File: config.mk
export PLATFORM = asap7
export DESIGN_NAME = branch_trace_player
export DESIGN_NICKNAME = d
export VERILOG_FILES = /design/src/rtl/branch_pkg.sv /design/src/rtl/trace_ram.sv /design/src/rtl/branch_trace_player.sv
export SDC_FILE = /design/constraint.sdc
export NUM_CORES = 1
export LEC_CHECK = 0
export BUFFER_PORTS_ARGS = -buffer_cell BUFx4_ASAP7_75t_R
export CORE_AREA = 1 1 25.9 26.1
export CORNER = BC
export DETAILED_ROUTE_END_ITERATION = 6
export DIE_AREA = 0 0 26.9 27.1
export PLACE_DENSITY = 0.67
export SYNTH_ARGS = -nofsm -noshare
export SYNTH_HDL_FRONTEND = slang
export SYNTH_HIERARCHICAL = 1
export SYNTH_MINIMUM_KEEP_SIZE = 0
export SYNTH_SLANG_ARGS = --single-unit
File: constraint.sdc
# times in ps, capacitances in fF
create_clock -name i_clk -period 289 [get_ports i_clk]
set_input_delay 14.45 -clock i_clk [delete_from_list [all_inputs] [get_ports i_clk]]
set_output_delay 14.45 -clock i_clk [all_outputs]
set_load 0.5 [all_outputs]
File: src/rtl/branch_pkg.sv
// rtl/branch_pkg.sv - shared types and defaults for the branch trace player
package branch_pkg;

    localparam int BRANCH_W_DEF = 4;

    typedef enum logic [1:0] {
        ST_IDLE = 2'd0,
        ST_PLAY = 2'd1,
        ST_DONE = 2'd2
    } state_t;

    typedef struct packed {
        logic [BRANCH_W_DEF-1:0] branch;
        logic                    taken;
    } trace_entry_t;

endpackage

File: src/rtl/trace_ram.sv
// rtl/trace_ram.sv - single-write, asynchronous-read trace storage array
module trace_ram
    import branch_pkg::*;
#(
    parameter int DEPTH  = 64,
    parameter int DATA_W = BRANCH_W_DEF + 1,
    localparam int AW    = $clog2(DEPTH)
) (
    input  logic              i_clk,
    input  logic              i_we,
    input  logic [AW-1:0]     i_waddr,
    input  logic [DATA_W-1:0] i_wdata,
    input  logic [AW-1:0]     i_raddr,
    output logic [DATA_W-1:0] o_rdata
);

    logic [DATA_W-1:0] r_mem [DEPTH];

    // Contents carry no reset; only entries below trace_len are ever read as valid.
    always_ff @(posedge i_clk) begin
        if (i_we) begin
            r_mem[i_waddr] <= i_wdata;
        end
    end

    assign o_rdata = r_mem[i_raddr];

endmodule

File: src/rtl/branch_trace_player.sv
// rtl/branch_trace_player.sv - replays a loaded branch trace on a valid/ready stream
module branch_trace_player
    import branch_pkg::*;
#(
    parameter int DEPTH    = 64,
    parameter int BRANCH_W = BRANCH_W_DEF,
    parameter int CNT_W    = 32,
    localparam int AW      = $clog2(DEPTH),
    localparam int LEN_W   = AW + 1
) (
    input  logic                i_clk,
    input  logic                i_reset,
    input  logic                i_wr_en,
    input  logic [BRANCH_W-1:0] i_wr_branch,
    input  logic                i_wr_taken,
    input  logic                i_clear,
    input  logic                i_start,
    input  logic                i_loop,
    input  logic                i_stop,
    output logic                o_out_valid,
    input  logic                i_out_ready,
    output logic [BRANCH_W-1:0] o_out_branch,
    output logic                o_out_taken,
    output logic                o_busy,
    output logic                o_done,
    output logic                o_overflow,
    output logic [LEN_W-1:0]    o_trace_len,
    output logic [CNT_W-1:0]    o_issued,
    output logic [CNT_W-1:0]    o_passes
);

    state_t             r_state;
    state_t             w_state_nxt;
    logic [AW-1:0]      r_ptr;
    logic [LEN_W-1:0]   r_trace_len;
    logic               r_loop;
    logic               r_overflow;
    logic [CNT_W-1:0]   r_issued;
    logic [CNT_W-1:0]   r_passes;

    logic               w_in_idle;
    logic               w_in_play;
    logic               w_in_done;
    logic               w_full;
    logic               w_last;
    logic               w_xfer;
    logic               w_clear_ok;
    logic               w_start_ok;
    logic               w_wr_req;
    logic               w_wr_ok;
    logic               w_wr_drop;
    logic [BRANCH_W:0]  w_rdata;

    assign w_in_idle  = (r_state == ST_IDLE);
    assign w_in_play  = (r_state == ST_PLAY);
    assign w_in_done  = (r_state == ST_DONE);
    assign w_full     = (r_trace_len == LEN_W'(DEPTH));
    assign w_last     = ({1'b0, r_ptr} == (r_trace_len - LEN_W'(1)));
    assign w_xfer     = w_in_play & i_out_ready;

    // Priority in IDLE: clear, then start (needs a non-empty trace), then write.
    assign w_clear_ok = i_clear & (w_in_idle | w_in_done);
    assign w_start_ok = w_in_idle & i_start & ~i_clear & (r_trace_len != '0);
    assign w_wr_req   = w_in_idle & i_wr_en & ~i_clear & ~w_start_ok;
    assign w_wr_ok    = w_wr_req & ~w_full;
    assign w_wr_drop  = w_wr_req & w_full;

    trace_ram #(
        .DEPTH  (DEPTH),
        .DATA_W (BRANCH_W + 1)
    ) u_trace_ram (
        .i_clk   (i_clk),
        .i_we    (w_wr_ok),
        .i_waddr (r_trace_len[AW-1:0]),
        .i_wdata ({i_wr_branch, i_wr_taken}),
        .i_raddr (r_ptr),
        .o_rdata (w_rdata)
    );

    // State register.
    always_ff @(posedge i_clk) begin
        if (i_reset) begin
            r_state <= ST_IDLE;
        end else begin
            r_state <= w_state_nxt;
        end
    end

    // Next-state selection; stop beats a same-cycle final transfer.
    always_comb begin
        w_state_nxt = r_state;
        case (r_state)
            ST_IDLE: begin
                if (w_start_ok) begin
                    w_state_nxt = ST_PLAY;
                end
            end
            ST_PLAY: begin
                if (i_stop) begin
                    w_state_nxt = ST_IDLE;
                end else if (w_xfer && w_last && !r_loop) begin
                    w_state_nxt = ST_DONE;
                end
            end
            ST_DONE: begin
                if (w_clear_ok) begin
                    w_state_nxt = ST_IDLE;
                end
            end
            default: w_state_nxt = ST_IDLE;
        endcase
    end

    // Trace length, overflow flag, replay pointer and event/pass counters.
    always_ff @(posedge i_clk) begin
        if (i_reset) begin
            r_trace_len <= '0;
            r_overflow  <= 1'b0;
            r_ptr       <= '0;
            r_loop      <= 1'b0;
            r_issued    <= '0;
            r_passes    <= '0;
        end else begin
            if (w_clear_ok) begin
                r_trace_len <= '0;
                r_overflow  <= 1'b0;
            end else if (w_wr_ok) begin
                r_trace_len <= r_trace_len + LEN_W'(1);
            end else if (w_wr_drop) begin
                r_overflow  <= 1'b1;
            end

            if (w_start_ok) begin
                r_ptr    <= '0;
                r_loop   <= i_loop;
                r_issued <= '0;
                r_passes <= '0;
            end else if (w_xfer) begin
                r_issued <= r_issued + CNT_W'(1);
                if (w_last) begin
                    r_ptr    <= '0;
                    r_passes <= r_passes + CNT_W'(1);
                end else begin
                    r_ptr    <= r_ptr + AW'(1);
                end
            end
        end
    end

    assign o_out_valid  = w_in_play;
    assign o_busy       = w_in_play;
    assign o_done       = w_in_done;
    assign o_out_branch = w_rdata[BRANCH_W:1];
    assign o_out_taken  = w_rdata[0];
    assign o_overflow   = r_overflow;
    assign o_trace_len  = r_trace_len;
    assign o_issued     = r_issued;
    assign o_passes     = r_passes;

endmodule

### Yosys cells after proc, flatten, opt, wreduce, memory -nomap -nowiden

Memories as Yosys holds them, arrays and structs flattened. A register that Yosys moved wholly into a read port is not among the register bits.
Index checks and enable logic that the tools add are counted.

| cells by class | value |
|---|---|
| bitwise logic cells | 15 |
| mux-type cells | 10 |
| reduce and logical (&&, ||, !) cells | 10 |
| equality and inequality tests | 7 |
| add/subtract/negate cells | 5 |

Operator list:

| operator | count |
|---|---|
| adder 32 x 1 -> 32 bit (second input constant) | 2 |
| two-way mux 6 bit | 3 |
| AND 1 bit | 10 |
| two-way mux 2 bit | 4 |
| adder 7 x 1 -> 7 bit (second input constant) | 1 |
| == test 6 x 7 -> 1 bit | 1 |
| == test 7 bit (second input constant) | 1 |
| nonzero test 7 bit | 1 |
| subtractor 7 x 1 -> 7 bit (second input constant) | 1 |
| adder 6 x 1 -> 6 bit (second input constant) | 1 |
| one-hot mux 2 bit (3 select lines) | 1 |
| inequality test 2 x 1 -> 1 bit (second input constant) | 2 |
| inverter 1 bit | 4 |
| AND reduction 2 bit | 2 |
| OR reduction 2 bit | 2 |
| inequality test 3 x 2 -> 1 bit (second input constant) | 1 |
| AND reduction 3 bit | 1 |
| == test 2 x 1 -> 1 bit (second input constant) | 1 |
| == test 2 bit (second input constant) | 1 |
| logical AND 1 bit | 2 |
| logical NOT 2 bit | 1 |
| two-way mux 1 bit | 2 |
| logical NOT 1 bit | 1 |
| bitwise OR 1 bit | 1 |

| word-level totals | value |
|---|---|
| memory bits (writable) | 320 |
| logic and storage cells | 55 |
| memories | 1 |
| output and inout bits | 80 |
| bits in registers | 81 |
| input port bits | 13 |

Memories:

| memory | depth | width | rd ports | clocked after Yosys merged registers in | wr ports | line | source |
|---|---|---|---|---|---|---|---|
| u_trace_ram.r_mem | 64 | 5 | 1 | 1 | 1 | trace_ram.sv:17 | `logic [DATA_W-1:0] r_mem [DEPTH];` |

### Longest topological paths before layout

Gate-level depths: netlist (run 1).

| logic depth | value |
|---|---|
| depth in word-level cells | 9 |
| depth in mapped cells | 11 |
| mapped depth without buffers | 8 |

### Cells and area by module

The synthesis (run 1) kept the hierarchy.

By module, submodules not included:

| module | instances | area each (um2) | sequential area each (um2) | cells each |
|---|---|---|---|---|
| trace_ram | 1 | 217.213 | 93.312 | 1728 |
| branch_trace_player | 1 | 64.356 | 23.620 | 523 |

### Worst setup path after synthesis (run 1)

OpenSTA, ideal clock, no wires.

| timing path | value |
|---|---|
| kind | flip-flop to flip-flop |
| start | register r_trace_len[3] (netlist: o_trace_len[3]) |
| end | memory u_trace_ram/r_mem[6][0] (netlist bit) |
| path buffers | 4 |
| path slack | 2.4 ps |
| stages on the path, launching flop included | 12 |
| arrival time | 271.6 ps |
| required time | 273.9 ps |
| setup time | 15.1 ps |
| period minus slack after synthesis | 286.6 ps |
| cells stage by stage | DFFHQNx1 -> BUFx2 -> AND5x2 -> AND3x1 -> NOR3x1 -> BUFx2 -> AND2x2 -> AND3x1 -> BUFx2 -> BUFx2 -> NAND2x1 -> OA21x2 |

| between the ends | value |
|---|---|
| cells in the longest elaborated chain, start to end | 7 |
| elaborated cells on any way between the ends | 9 |
| those cells by class | eq/ne: 1; mux: 2; bitwise: 5; reduce/logical: 1 |

Ends and longest elaborated chain:

| element | line | source |
|---|---|---|
| from (decl) | branch_trace_player.sv:35 | `logic [LEN_W-1:0] r_trace_len;` |
| from (signal assigned) | branch_trace_player.sv:128 | `r_trace_len <= r_trace_len + LEN_W'(1);` |
| nonzero test 7 bit | branch_trace_player.sv:63 | `assign w_start_ok = w_in_idle & i_start & ~i_clear & (r_trace_len != '0);` |
| AND 1 bit | branch_trace_player.sv:63 |  |
| inverter 1 bit | branch_trace_player.sv:64 | `assign w_wr_req = w_in_idle & i_wr_en & ~i_clear & ~w_start_ok;` |
| AND 1 bit | branch_trace_player.sv:64 |  |
| AND 1 bit (*) | branch_trace_player.sv:65 | `assign w_wr_ok = w_wr_req & ~w_full;` |
| net w_wr_ok | branch_trace_player.sv:50 | `logic w_wr_ok;` |
| two-way mux 1 bit (*) | trace_ram.sv:21 | `if (i_we) begin` |
| two-way mux 1 bit (not written as such) (*) | trace_ram.sv:22 | `r_mem[i_waddr] <= i_wdata;` |
| to (decl) | trace_ram.sv:17 |  |

The timed path passes the listed nets; every way through them passes the cells marked *.

==> flow_metrics.py, run 1 <==
metrics = {
    "critical_path": {
        "cp_max_fo": 12,
        "endpoint_kind": "output port",
        "r2r_cells": 9,
        "worstSetupStartpoint": "r_ptr[0]$_SDFFE_PP0P_",
        "crit_path_end": "o_out_branch[2]",
        "worstReg2RegStart": "r_state[1]$_SDFFE_PP0P_",
        "regToRegSetupSlack_ps": 12,
        "cp-start-kind": "flip-flop",
        "critical_path_class": "flip-flop to output port",
        "crit_required_ps": 275,
        "critPathArrivalTime_ps": 327,
        "r2r_end": "u_trace_ram/r_mem[59][3]$_DFFE_PP_",
    },
    "power": {
        "design_power_total_mw": 3.88,
        "irDropWorstVdd_v": 0.00533,
        "leakage_nw": 220,
        "power.density_nw_per_um2": 12700,
    },
    "layout": {
        "layout.nets": 2344,
        "seqCellArea_um2": 117,
        "final_cell_mix": "DFFHQNx1 (401), AO21x1 (285), NAND2x1 (283), INVx1 (222), NOR2x1 (215)",
        "instances_no_fill": 2529,
        "antenna_cells": 0,
        "area_growth_pct": 8.96,
        "multi_input_area_um2": 143,
        "final_common_cell": "DFFHQNx1",
        "final.fill_count": 3025,
        "layout-drive-gt1-share_pct": 26.8,
    },
    "sta": {
        "finalCritPeriodShare_pct": 118,
        "max_freq_mhz": 2930,
        "grt_setup_unrepaired": "yes",
        "hold_slack_ps": 4.36,
        "drv_slew": 0,
        "period_minus_slack_ps": 341,
        "hold_viol": 0,
        "tightest_slew_ps": 131,
        "setup_viol": 5,
        "clock_skew_ps": 7.40,
        "setup_ws_ps": -52.2,
        "slew_headroom_pct": 59.1,
    },
    "place": {
        "gp_congestion": 0.566,
        "place_hpwl_um": 4150,
        "portBuffers": 92,
        "dp_cells": 2453,
        "pre_cts_ws_ps": 8.05,
    },
    "floorplan": {
        "pin_count": 93,
        "die_x_um": 26.9,
        "rows": 92,
        "fp.dieH_um": 27.1,
        "dieArea_um2": 729,
        "core-area_um2": 617,
        "start_util_pct": 45.6,
    },
    "synth": {
        "synth_ff_type": "DFFHQNx1",
        "synthXorXnorAreaFrac_pct": 1.43,
        "synth_comb_area_leader": "simple AND/OR/NAND/NOR gates",
        "ys_seq_elements": 401,
        "synthAdderAreaFrac_pct": 0,
        "syn_avg_cell_area_um2": 0.125,
        "synth_compound_area_share_pct": 22.2,
        "synth_top_area_share_pct": 41.5,
        "ys_seq_area_share_pct": 41.5,
        "ys_warn_count": 33,
        "synth_top_cell_by_area": "DFFHQNx1",
        "synth_area_um2": 282,
        "synth_cell_types": 40,
        "async_flop_share_pct": 0,
        "synth-simple-area-share_pct": 27.1,
        "synth.area.top_cells": "DFFHQNx1 (42%), AO21x1 (8.9%), NAND2x1 (8.8%)",
        "syn_nets": 2264,
        "netlist_instances": 2251,
    },
    "min_path": {
        "hold_depth": 5,
        "hold_path.class": "input pin to flip-flop",
    },
    "job": {
        "max_cap_viol_count": 0,
    },
    "clock_tree": {
        "clock_path_buffers": 3,
        "clock-root-buffer": "BUFx8",
        "clock_latency_ps": 74,
        "path_clk_slew_ps": 20,
        "cts_sinks": 401,
        "cts_buffers": 22,
        "htree_num_levels": 1,
        "cts_tree": "done",
    },
    "grt": {
        "grt_max_degree": 65,
        "grt.overflow.total": 0,
        "grt_pass1_wl_um": 9650,
        "grt_pass1_vias": 17800,
        "grt.total_usage_pct": 10.1,
    },
    "detailed_routing": {
        "wire_per_inst_um": 2.53,
        "wl_m4_um": 631,
        "m2_length_um": 2570,
        "first_iter_violations": 544,
        "viasPerCell": 7.87,
        "num_vias": 19900,
        "wl_m3_um": 3080,
        "drt-total-wl_um": 6390,
        "first_pass_iters": 4,
        "ant_nets": 0,
        "drc_errors": 0,
    },
    "status": {
        "status": "finished, violations left",
        "violations": "negative setup slack",
    },
}
final cells by class:
cell class	instances	area share, %
multi-input cells	1472	46.6
flip-flops and latches	401	38.1
repair buffers	206	7.28
inverters	228	3.30
clock buffers	33	2.73
well taps	184	1.75
clock inverters	5	0.247
critical path, stage by stage, from the launching register on:
cell,delay (ps)
DFFHQNx1,46
INVx3,17
INVx5,16
BUFx6f,22
NAND2x1,8
AO33x2,30
OR4x1,33
AO33x2,36
AO31x2,19
BUFx4,19
metrics by stage:
step	utilization, %	setup TNS (ps)	instance area (um^2)
after floorplan	-	0	282
after global placement	47.3	0	292
after detailed placement	47.3	0	292
after CTS	49.6	-249	306
after global routing	49.7	-292	307
final	49.7	-248	307
routing by layer:
layer | GRT usage (%) | up-vias | part of all wire [%]
M4 | 1.98 | 115 | 9.9
M3 | 20.5 | 1167 | 48
M1 | - | 7745 | -
M5 | 1.50 | 0 | 1.8
M6 | 0 | 0 | 0
M7 | 0 | - | 0
M2 | 25.2 | 10900 | 40
registers in the layout, summed over array words and instances, names as in the netlist:
name               flops
r_loop                 1
o_issued              32
r_ptr                  6
u_trace_ram/r_mem    320
o_passes              32
o_trace_len            7
r_state                2
o_overflow             1
worst min-delay path by stage:
stage / from / slack [ps] / end
after global routing: i_out_ready / 4 / o_issued[1]$_SDFFE_PP0P_
final: i_out_ready / 4 / o_issued[1]$_SDFFE_PP0P_
after global placement: o_overflow$_SDFFE_PP0P_ / 37 / o_overflow$_SDFFE_PP0P_
after floorplan: i_start / 22 / o_overflow$_SDFFE_PP0P_
after CTS: i_out_ready / 2 / o_issued[1]$_SDFFE_PP0P_
after detailed placement: o_overflow$_SDFFE_PP0P_ / 37 / o_overflow$_SDFFE_PP0P_
power by group:
| part | leakage [nW] | total [mW] | switching [mW] | internal, mW |
|---|---|---|---|---|
| Clock | 8.67 | 1.59 | 0.769 | 0.820 |
| Sequential | 55.8 | 2.13 | 0.0124 | 2.11 |
| Combinational | 156 | 0.168 | 0.0932 | 0.0744 |
cell usage after synthesis (4+ instances only):
library cell	n
AO221x1	6
AND3x1	100
AOI21x1	22
OR4x1	48
AND4x1	14
INVx1	225
BUFx6f	5
OR3x1	47
OA211x2	130
XNOR2x2	21
DFFHQNx1	401
OA21x2	107
NAND3x1	5
AOI211x1	5
OR2x2	28
OR5x1	26
AND5x1	7
OAI21x1	21
AO32x1	6
BUFx3	18
AND2x2	62
BUFx2	122
AO33x2	14
BUFx4f	4
NOR2x1	216
AO21x1	285
NAND2x1	283
kinds of logic (layout without fill, tap and decap cells):
| kind of cell | Yosys count | after routing |
|---|---|---|
| simple gates | 842 | 842 |
| compound gates | 605 | 605 |
| flops | 401 | 401 |
| buf+inv | 378 | 472 |
| xor+xnor | 25 | 25 |
timing repair:
action | in CTS | in global routing
hold endpoints to repair | 90 | 0
hold buffers | 20 | 0
cloned | 6 | 2
setup buffers | 8 | 2
endpoints found under the setup margin | 5 | 5
pin swaps | 8 | 5
resized for setup | 36 | 5
Power figures use the tool's default switching activity.
==> inputs of run 2 (changes only) <==
- CORE_AREA: 1 1 25.9 26.1 -> 1 1 23.6 23.8
- DIE_AREA: 0 0 26.9 27.1 -> 0 0 24.6 24.8
- PLACE_DENSITY: 0.67 -> 0.78
==> run 2 against run 1 <==
Effect of this change: the run ends with negative hold slack, negative setup slack unresolved; utilization increased by 11 points; count of clock-buffer cells in the layout decreased by 1; combinational power increased by 2%; design area increased by 1.1%; setup slack improved by 1.4 ps; critical path type unchanged; sequential power about the same; largest power group unchanged.
==> flow_metrics.py, run 2 (synthesized netlist as in run 1, its figures left out) <==
metrics = {
    "status": {
        "status": "finished, violations left",
        "violations": "negative hold slack, negative setup slack",
    },
    "grt": {
        "grt_max_degree": 65,
        "top_usage_layer": "M2",
        "grt_pass1_wl_um": 9610,
        "grt.overflow.total": 0,
        "m2_usage_pct": 29.0,
        "grt_util_m3_pct": 25.1,
        "grt_pass1_vias": 18000,
        "grt.total_usage_pct": 12.0,
        "use_m4_pct": 2.77,
    },
    "clock_tree": {
        "cts_buffers": 21,
        "clock_latency_ps": 69,
        "cts_tree": "done",
        "cts_sinks": 401,
        "htree_num_levels": 1,
        "clock_path_buffers": 3,
        "path_clk_slew_ps": 16,
        "clock-root-buffer": "BUFx8",
    },
    "layout": {
        "largest_reg_flops": 320,
        "design_area_um2": 310,
        "antenna_cells": 0,
        "instances_no_fill": 2527,
        "fin_util_pct": 60.6,
        "area_growth_pct": 10.1,
        "final_common_cell": "DFFHQNx1",
        "layout-drive-gt1-share_pct": 27.4,
        "largest_register": "u_trace_ram/r_mem",
        "layout.nets": 2358,
        "final_cell_mix": "DFFHQNx1 (400), AO21x1 (285), NAND2x1 (279), INVx1 (222), NOR2x1 (215)",
    },
    "floorplan": {
        "core-area_um2": 512,
        "start_util_pct": 55.0,
        "pin_count": 93,
        "dieArea_um2": 610,
        "fp.dieH_um": 24.8,
        "die_x_um": 24.6,
        "rows": 84,
    },
    "power": {
        "leakage_nw": 227,
        "design_power_total_mw": 3.91,
        "power.density_nw_per_um2": 12600,
        "irDropWorstVdd_v": 0.00572,
    },
    "critical_path": {
        "critical_path_class": "flip-flop to output port",
        "endpoint_kind": "output port",
        "worstReg2RegStart": "r_state[0]$_SDFFE_PP0P_",
        "cp-start-kind": "flip-flop",
        "critPathArrivalTime_ps": 325,
        "cp_max_fo": 7,
        "worstSetupStartpoint": "r_ptr[0]$_SDFFE_PP0P_",
        "crit_required_ps": 275,
    },
    "min_path": {
        "hold_start": "i_wr_branch[1]",
        "hold_path.class": "input pin to flip-flop",
    },
    "sta": {
        "setup_viol": 5,
        "drv_slew": 0,
        "slew_headroom_pct": 56.2,
        "clock_skew_ps": 5.64,
        "tightest_slew_ps": 140,
        "max_freq_mhz": 2940,
        "period_minus_slack_ps": 340,
        "setup_ws_ps": -50.8,
        "grt_setup_unrepaired": "yes",
        "finalCritPeriodShare_pct": 118,
        "hold_slack_ps": -2.39,
        "hold_viol": 5,
    },
    "detailed_routing": {
        "wire_per_inst_um": 2.49,
        "drt-total-wl_um": 6280,
        "first_iter_violations": 423,
        "ant_nets": 0,
        "first_pass_iters": 4,
        "viasPerCell": 8.09,
        "drc_errors": 0,
        "num_vias": 20500,
    },
    "job": {
        "max_cap_viol_count": 0,
    },
    "place": {
        "place_area_um2": 291,
        "gp_congestion": 0.591,
        "pre_cts_ws_ps": 11.3,
        "dp_cells": 2429,
        "place_hpwl_um": 3970,
        "portBuffers": 92,
    },
}
[run 2: changes by cell type in the layout (fill, tap and decap cells not counted), sizes merged]
cell	previous run	this run
CKINVDC	1	0
INV	232	234
BUF	239	252
[run 2: report_power, final]
group          switching, mW  internal [mW]
registers             0.0124           2.11
clock network          0.751          0.856
logic                 0.0930         0.0785
total                  0.857           3.05
[run 2: stage by stage]
stage               hold slack [ps]  setup TNS [ps]
floorplan                      21.8               0
global placement               36.6               0
detailed placement             36.7               0
CTS                           0.120            -207
global route                  -1.76            -264
finish                        -2.39            -228
[run 2: final cells by class]
class                   count  area, um^2
flip-flops and latches    401         117
clock inverters             5       0.467
inverters                 228        10.2
well taps                 168        4.90
fillers                  2484         202
repair buffers            220        25.6
multi-input cells        1472         143
clock buffers              32        8.69
repair inverters            1       0.146
[run 2: path summary, 6_finish.rpt]
check                                            end  slack, ps  depth (start not counted)
setup / recovery                         o_out_taken        -51                         11
hold / removal     u_trace_ram/r_mem[0][2]$_DFFE_PP_         -2                          2
setup reg to reg  u_trace_ram/r_mem[60][4]$_DFFE_PP_          8                          8
hold reg to reg   u_trace_ram/r_mem[56][0]$_DFFE_PP_         38                          1
[run 2: worst max-delay path, cell delays in order (launching register included)]
cell and delay [ps]:
DFFHQNx2 52, BUFx6f 20, INVx8 9, BUFx6f 15
BUFx16f 15, BUFx3 13, NAND2x1 6, AO33x2 28
OR4x1 31, AND5x1 22, OR3x1 23, BUFx4f 14
[run 2: routing by layer]
| metal | share of wire, % | routed length [um] |
|---|---|---|
| M6 | 0.048 | 3 |
| M2 | 38 | 2360 |
| M3 | 49 | 3070 |
| M7 | 0 | 0 |
| M4 | 12 | 752 |
| M5 | 1.5 | 96 |
[run 2: repair_timing]
item / 4_1_cts / 5_1_grt
setup buffers: 31 / 4
gates cloned: 17 / 0
pin swaps: 23 / 17
setup endpoints to repair: 5 / 5
resized for setup: 73 / 4
hold buffers: 13 / 0
hold endpoints to repair: 24 / 0
==> inputs of run 3 (changes only) <==
- GPL_TIMING_DRIVEN: not set -> 0
==> run 3 against run 2 <==
Effect of this change: the flow finishes with violations (negative setup slack); critical endpoint unchanged; final cell count increased by 2.8%; via count increased by 5.1%; die area unchanged; total power decreased by 1.7%; sequential power about the same; flip-flop and latch count unchanged; utilization increased by 0.60 points; first-iteration DRC count increased by 24%.
==> flow_metrics.py, run 3 (synthesized netlist as in run 1, its figures left out) <==
metrics = {
    "critical_path": {
        "slowest_delay_ps": 42,
        "cp-start-kind": "flip-flop",
        "endpoint_kind": "output port",
        "r2r_end": "u_trace_ram/r_mem[19][1]$_DFFE_PP_",
        "cp_cell_sequence": "INVx2, BUFx6f, BUFx12f, BUFx3, OA211x2, OR5x1, OA211x2, OR3x1, BUFx4",
        "cp.buffers_inverters": 5,
        "regToRegSetupSlack_ps": 3,
        "critPathSlowestCell": "DFFHQNx1",
        "cpLargestDelayFamily": "buffers and inverters",
        "crit_required_ps": 275,
        "critical_path_class": "flip-flop to output port",
        "worstReg2RegStart": "o_trace_len[4]$_SDFFE_PP0P_",
        "critPathArrivalTime_ps": 327,
        "cp_max_fo": 10,
        "r2r_cells": 10,
        "critPathMostFrequentCell": "OA211x2",
    },
    "floorplan": {
        "die_x_um": 24.6,
        "pin_count": 93,
        "dieArea_um2": 610,
        "fp.dieH_um": 24.8,
        "core-area_um2": 512,
        "rows": 84,
        "start_util_pct": 55.0,
    },
    "power": {
        "p_comb_share_pct": 4.9,
        "pwr-share-clk_pct": 39.7,
        "p_int_mw": 2.98,
        "irDropWorstVdd_v": 0.00749,
        "sw_frac_of_total_pct": 22.4,
        "design_power_total_mw": 3.84,
        "switchingPower_mw": 0.859,
        "seqPwrFrac_pct": 55.4,
        "leakage_nw": 227,
        "power.density_nw_per_um2": 12300,
    },
    "detailed_routing": {
        "num_vias": 21500,
        "drt-total-wl_um": 7510,
        "ant_nets": 0,
        "first_pass_iters": 4,
        "first_iter_violations": 526,
        "wl_m4_um": 1360,
        "m2_length_um": 2500,
        "drc_errors": 0,
        "wire_per_inst_um": 2.89,
        "viasPerCell": 8.28,
        "wl_m3_um": 3420,
    },
    "place": {
        "portBuffers": 87,
        "gp_congestion": 0.641,
        "place_area_um2": 295,
        "place_hpwl_um": 5210,
        "pre_cts_ws_ps": -37.4,
    },
    "clock_tree": {
        "cts_sinks": 401,
        "clock_path_buffers": 3,
        "htree_num_levels": 1,
        "path_clk_slew_ps": 22,
        "cts_tree": "done",
        "clock-root-buffer": "BUFx8",
        "clock_latency_ps": 71,
        "cts_buffers": 21,
    },
    "layout": {
        "multi_input_area_um2": 143,
        "final.fill_count": 2536,
        "area_growth_pct": 11.2,
        "largest_reg_flops": 320,
        "fin_util_pct": 61.2,
        "largest_register": "u_trace_ram/r_mem",
        "seqCellArea_um2": 117,
        "layout.nets": 2430,
        "antenna_cells": 0,
        "final_common_cell": "DFFHQNx1",
        "final_cell_mix": "DFFHQNx1 (398), AO21x1 (285), NAND2x1 (276), INVx1 (220), NOR2x1 (216)",
        "design_area_um2": 313,
        "layout-drive-gt1-share_pct": 29.8,
    },
    "sta": {
        "drv_slew": 0,
        "setup_ws_ps": -52.7,
        "hold_slack_ps": 3.37,
        "max_freq_mhz": 2930,
        "period_minus_slack_ps": 342,
        "tightest_slew_ps": 76.7,
        "setup_viol": 5,
        "hold_viol": 0,
        "slew_headroom_pct": 76.0,
        "clock_skew_ps": 7.05,
        "finalCritPeriodShare_pct": 118,
        "grt_setup_unrepaired": "yes",
    },
    "grt": {
        "grt.overflow.total": 0,
        "grt_max_degree": 26,
        "grt.total_usage_pct": 14.3,
        "grt_pass1_wl_um": 10900,
        "grt_pass1_vias": 18700,
    },
    "min_path": {
        "hold_start": "i_wr_branch[3]",
        "hold_path.class": "input pin to flip-flop",
        "holdPathEnd": "u_trace_ram/r_mem[28][4]$_DFFE_PP_",
        "hold_depth": 4,
    },
    "status": {
        "status": "finished, violations left",
        "violations": "negative setup slack",
    },
    "job": {
        "max_cap_viol_count": 0,
    },
}
run 3: changes by cell type in the layout (fill, tap and decap cells not counted), moves of 3 or more:
| cell | previous run | this run |
|---|---|---|
| BUFx3 | 66 | 42 |
| NAND2x2 | 4 | 7 |
| BUFx4f | 10 | 18 |
| NAND2x1 | 279 | 276 |
| BUFx4 | 88 | 85 |
| BUFx16f | 22 | 18 |
| BUFx2 | 15 | 117 |
| BUFx8 | 7 | 3 |
| INVx3 | 2 | 5 |
run 3: power by group through the flow:
stage	sequential [mW]	combinational, mW	clock, mW
after floorplan	2.20	0.126	0
after global placement	2.20	0.171	0
after detailed placement	2.20	0.171	0
after CTS	2.13	0.184	1.52
after global routing	2.12	0.193	1.58
final	2.12	0.190	1.52
run 3: timing repair:
item | in CTS | in global routing
cloned | 5 | 2
setup buffers | 18 | 9
hold buffers | 22 | 0
resized for setup | 117 | 22
endpoints found under the setup margin | 136 | 103
pin swaps | 14 | 10
hold endpoints to repair | 71 | 0
run 3: layout make-up:
type                       instances  share of cell area, %
multi-input combinational       1472                   45.8
clock buffer                      32                   2.60
buffer                           150                   4.91
timing repair buffer             143                   4.47
clock inverter                     3                 0.0792
tap                              168                   1.56
sequential                       401                   37.4
inverter                         228                   3.25
run 3: worst max-delay path by stage:
| stage | cells past startpoint | to | from | slack [ps] |
|---|---|---|---|---|
| 2_1_floorplan | 11 | u_trace_ram/r_mem[6][0]$_DFFE_PP_ | o_trace_len[3]$_SDFFE_PP0P_ | 2 |
| 3_3_place_gp | 11 | u_trace_ram/r_mem[12][2]$_DFFE_PP_ | o_trace_len[3]$_SDFFE_PP0P_ | -33 |
| 3_5_place_dp | 11 | u_trace_ram/r_mem[12][2]$_DFFE_PP_ | o_trace_len[1]$_SDFFE_PP0P_ | -37 |
| 4_1_cts | 10 | o_out_branch[3] | r_ptr[0]$_SDFFE_PP0P_ | -49 |
| 5_1_grt | 11 | o_out_branch[3] | r_ptr[0]$_SDFFE_PP0P_ | -58 |
| 6_report | 9 | o_out_taken | r_ptr[0]$_SDFFE_PP0P_ | -53 |
run 3: per-stage QoR:
stage / setup TNS [ps] / cells
floorplan: 0 / 2251
global placement: -1840 / 2506
detailed placement: -2149 / 2506
CTS: -232 / 2586
global route: -286 / 2597
finish: -260 / 2597
run 3: worst reg2reg max path, delay by kind of cell (launching register included):
| kind | cells | stage delay (ps) |
|---|---|---|
| simple gates | 7 | 169 |
| flops | 1 | 53 |
| buf+inv | 2 | 39 |
| compound gates | 1 | 14 |
run 3: routing by layer:
| metal | vias up | global-route usage, % | share of wire, % |
|---|---|---|---|
| M7 | - | 0 | 0 |
| M2 | 11500 | 32.8 | 33 |
| M3 | 1881 | 28.2 | 46 |
| M4 | 218 | 6.45 | 18 |
| M5 | 18 | 2.53 | 2.8 |
| M1 | 7915 | - | - |
| M6 | 0 | 0 | 0.16 |
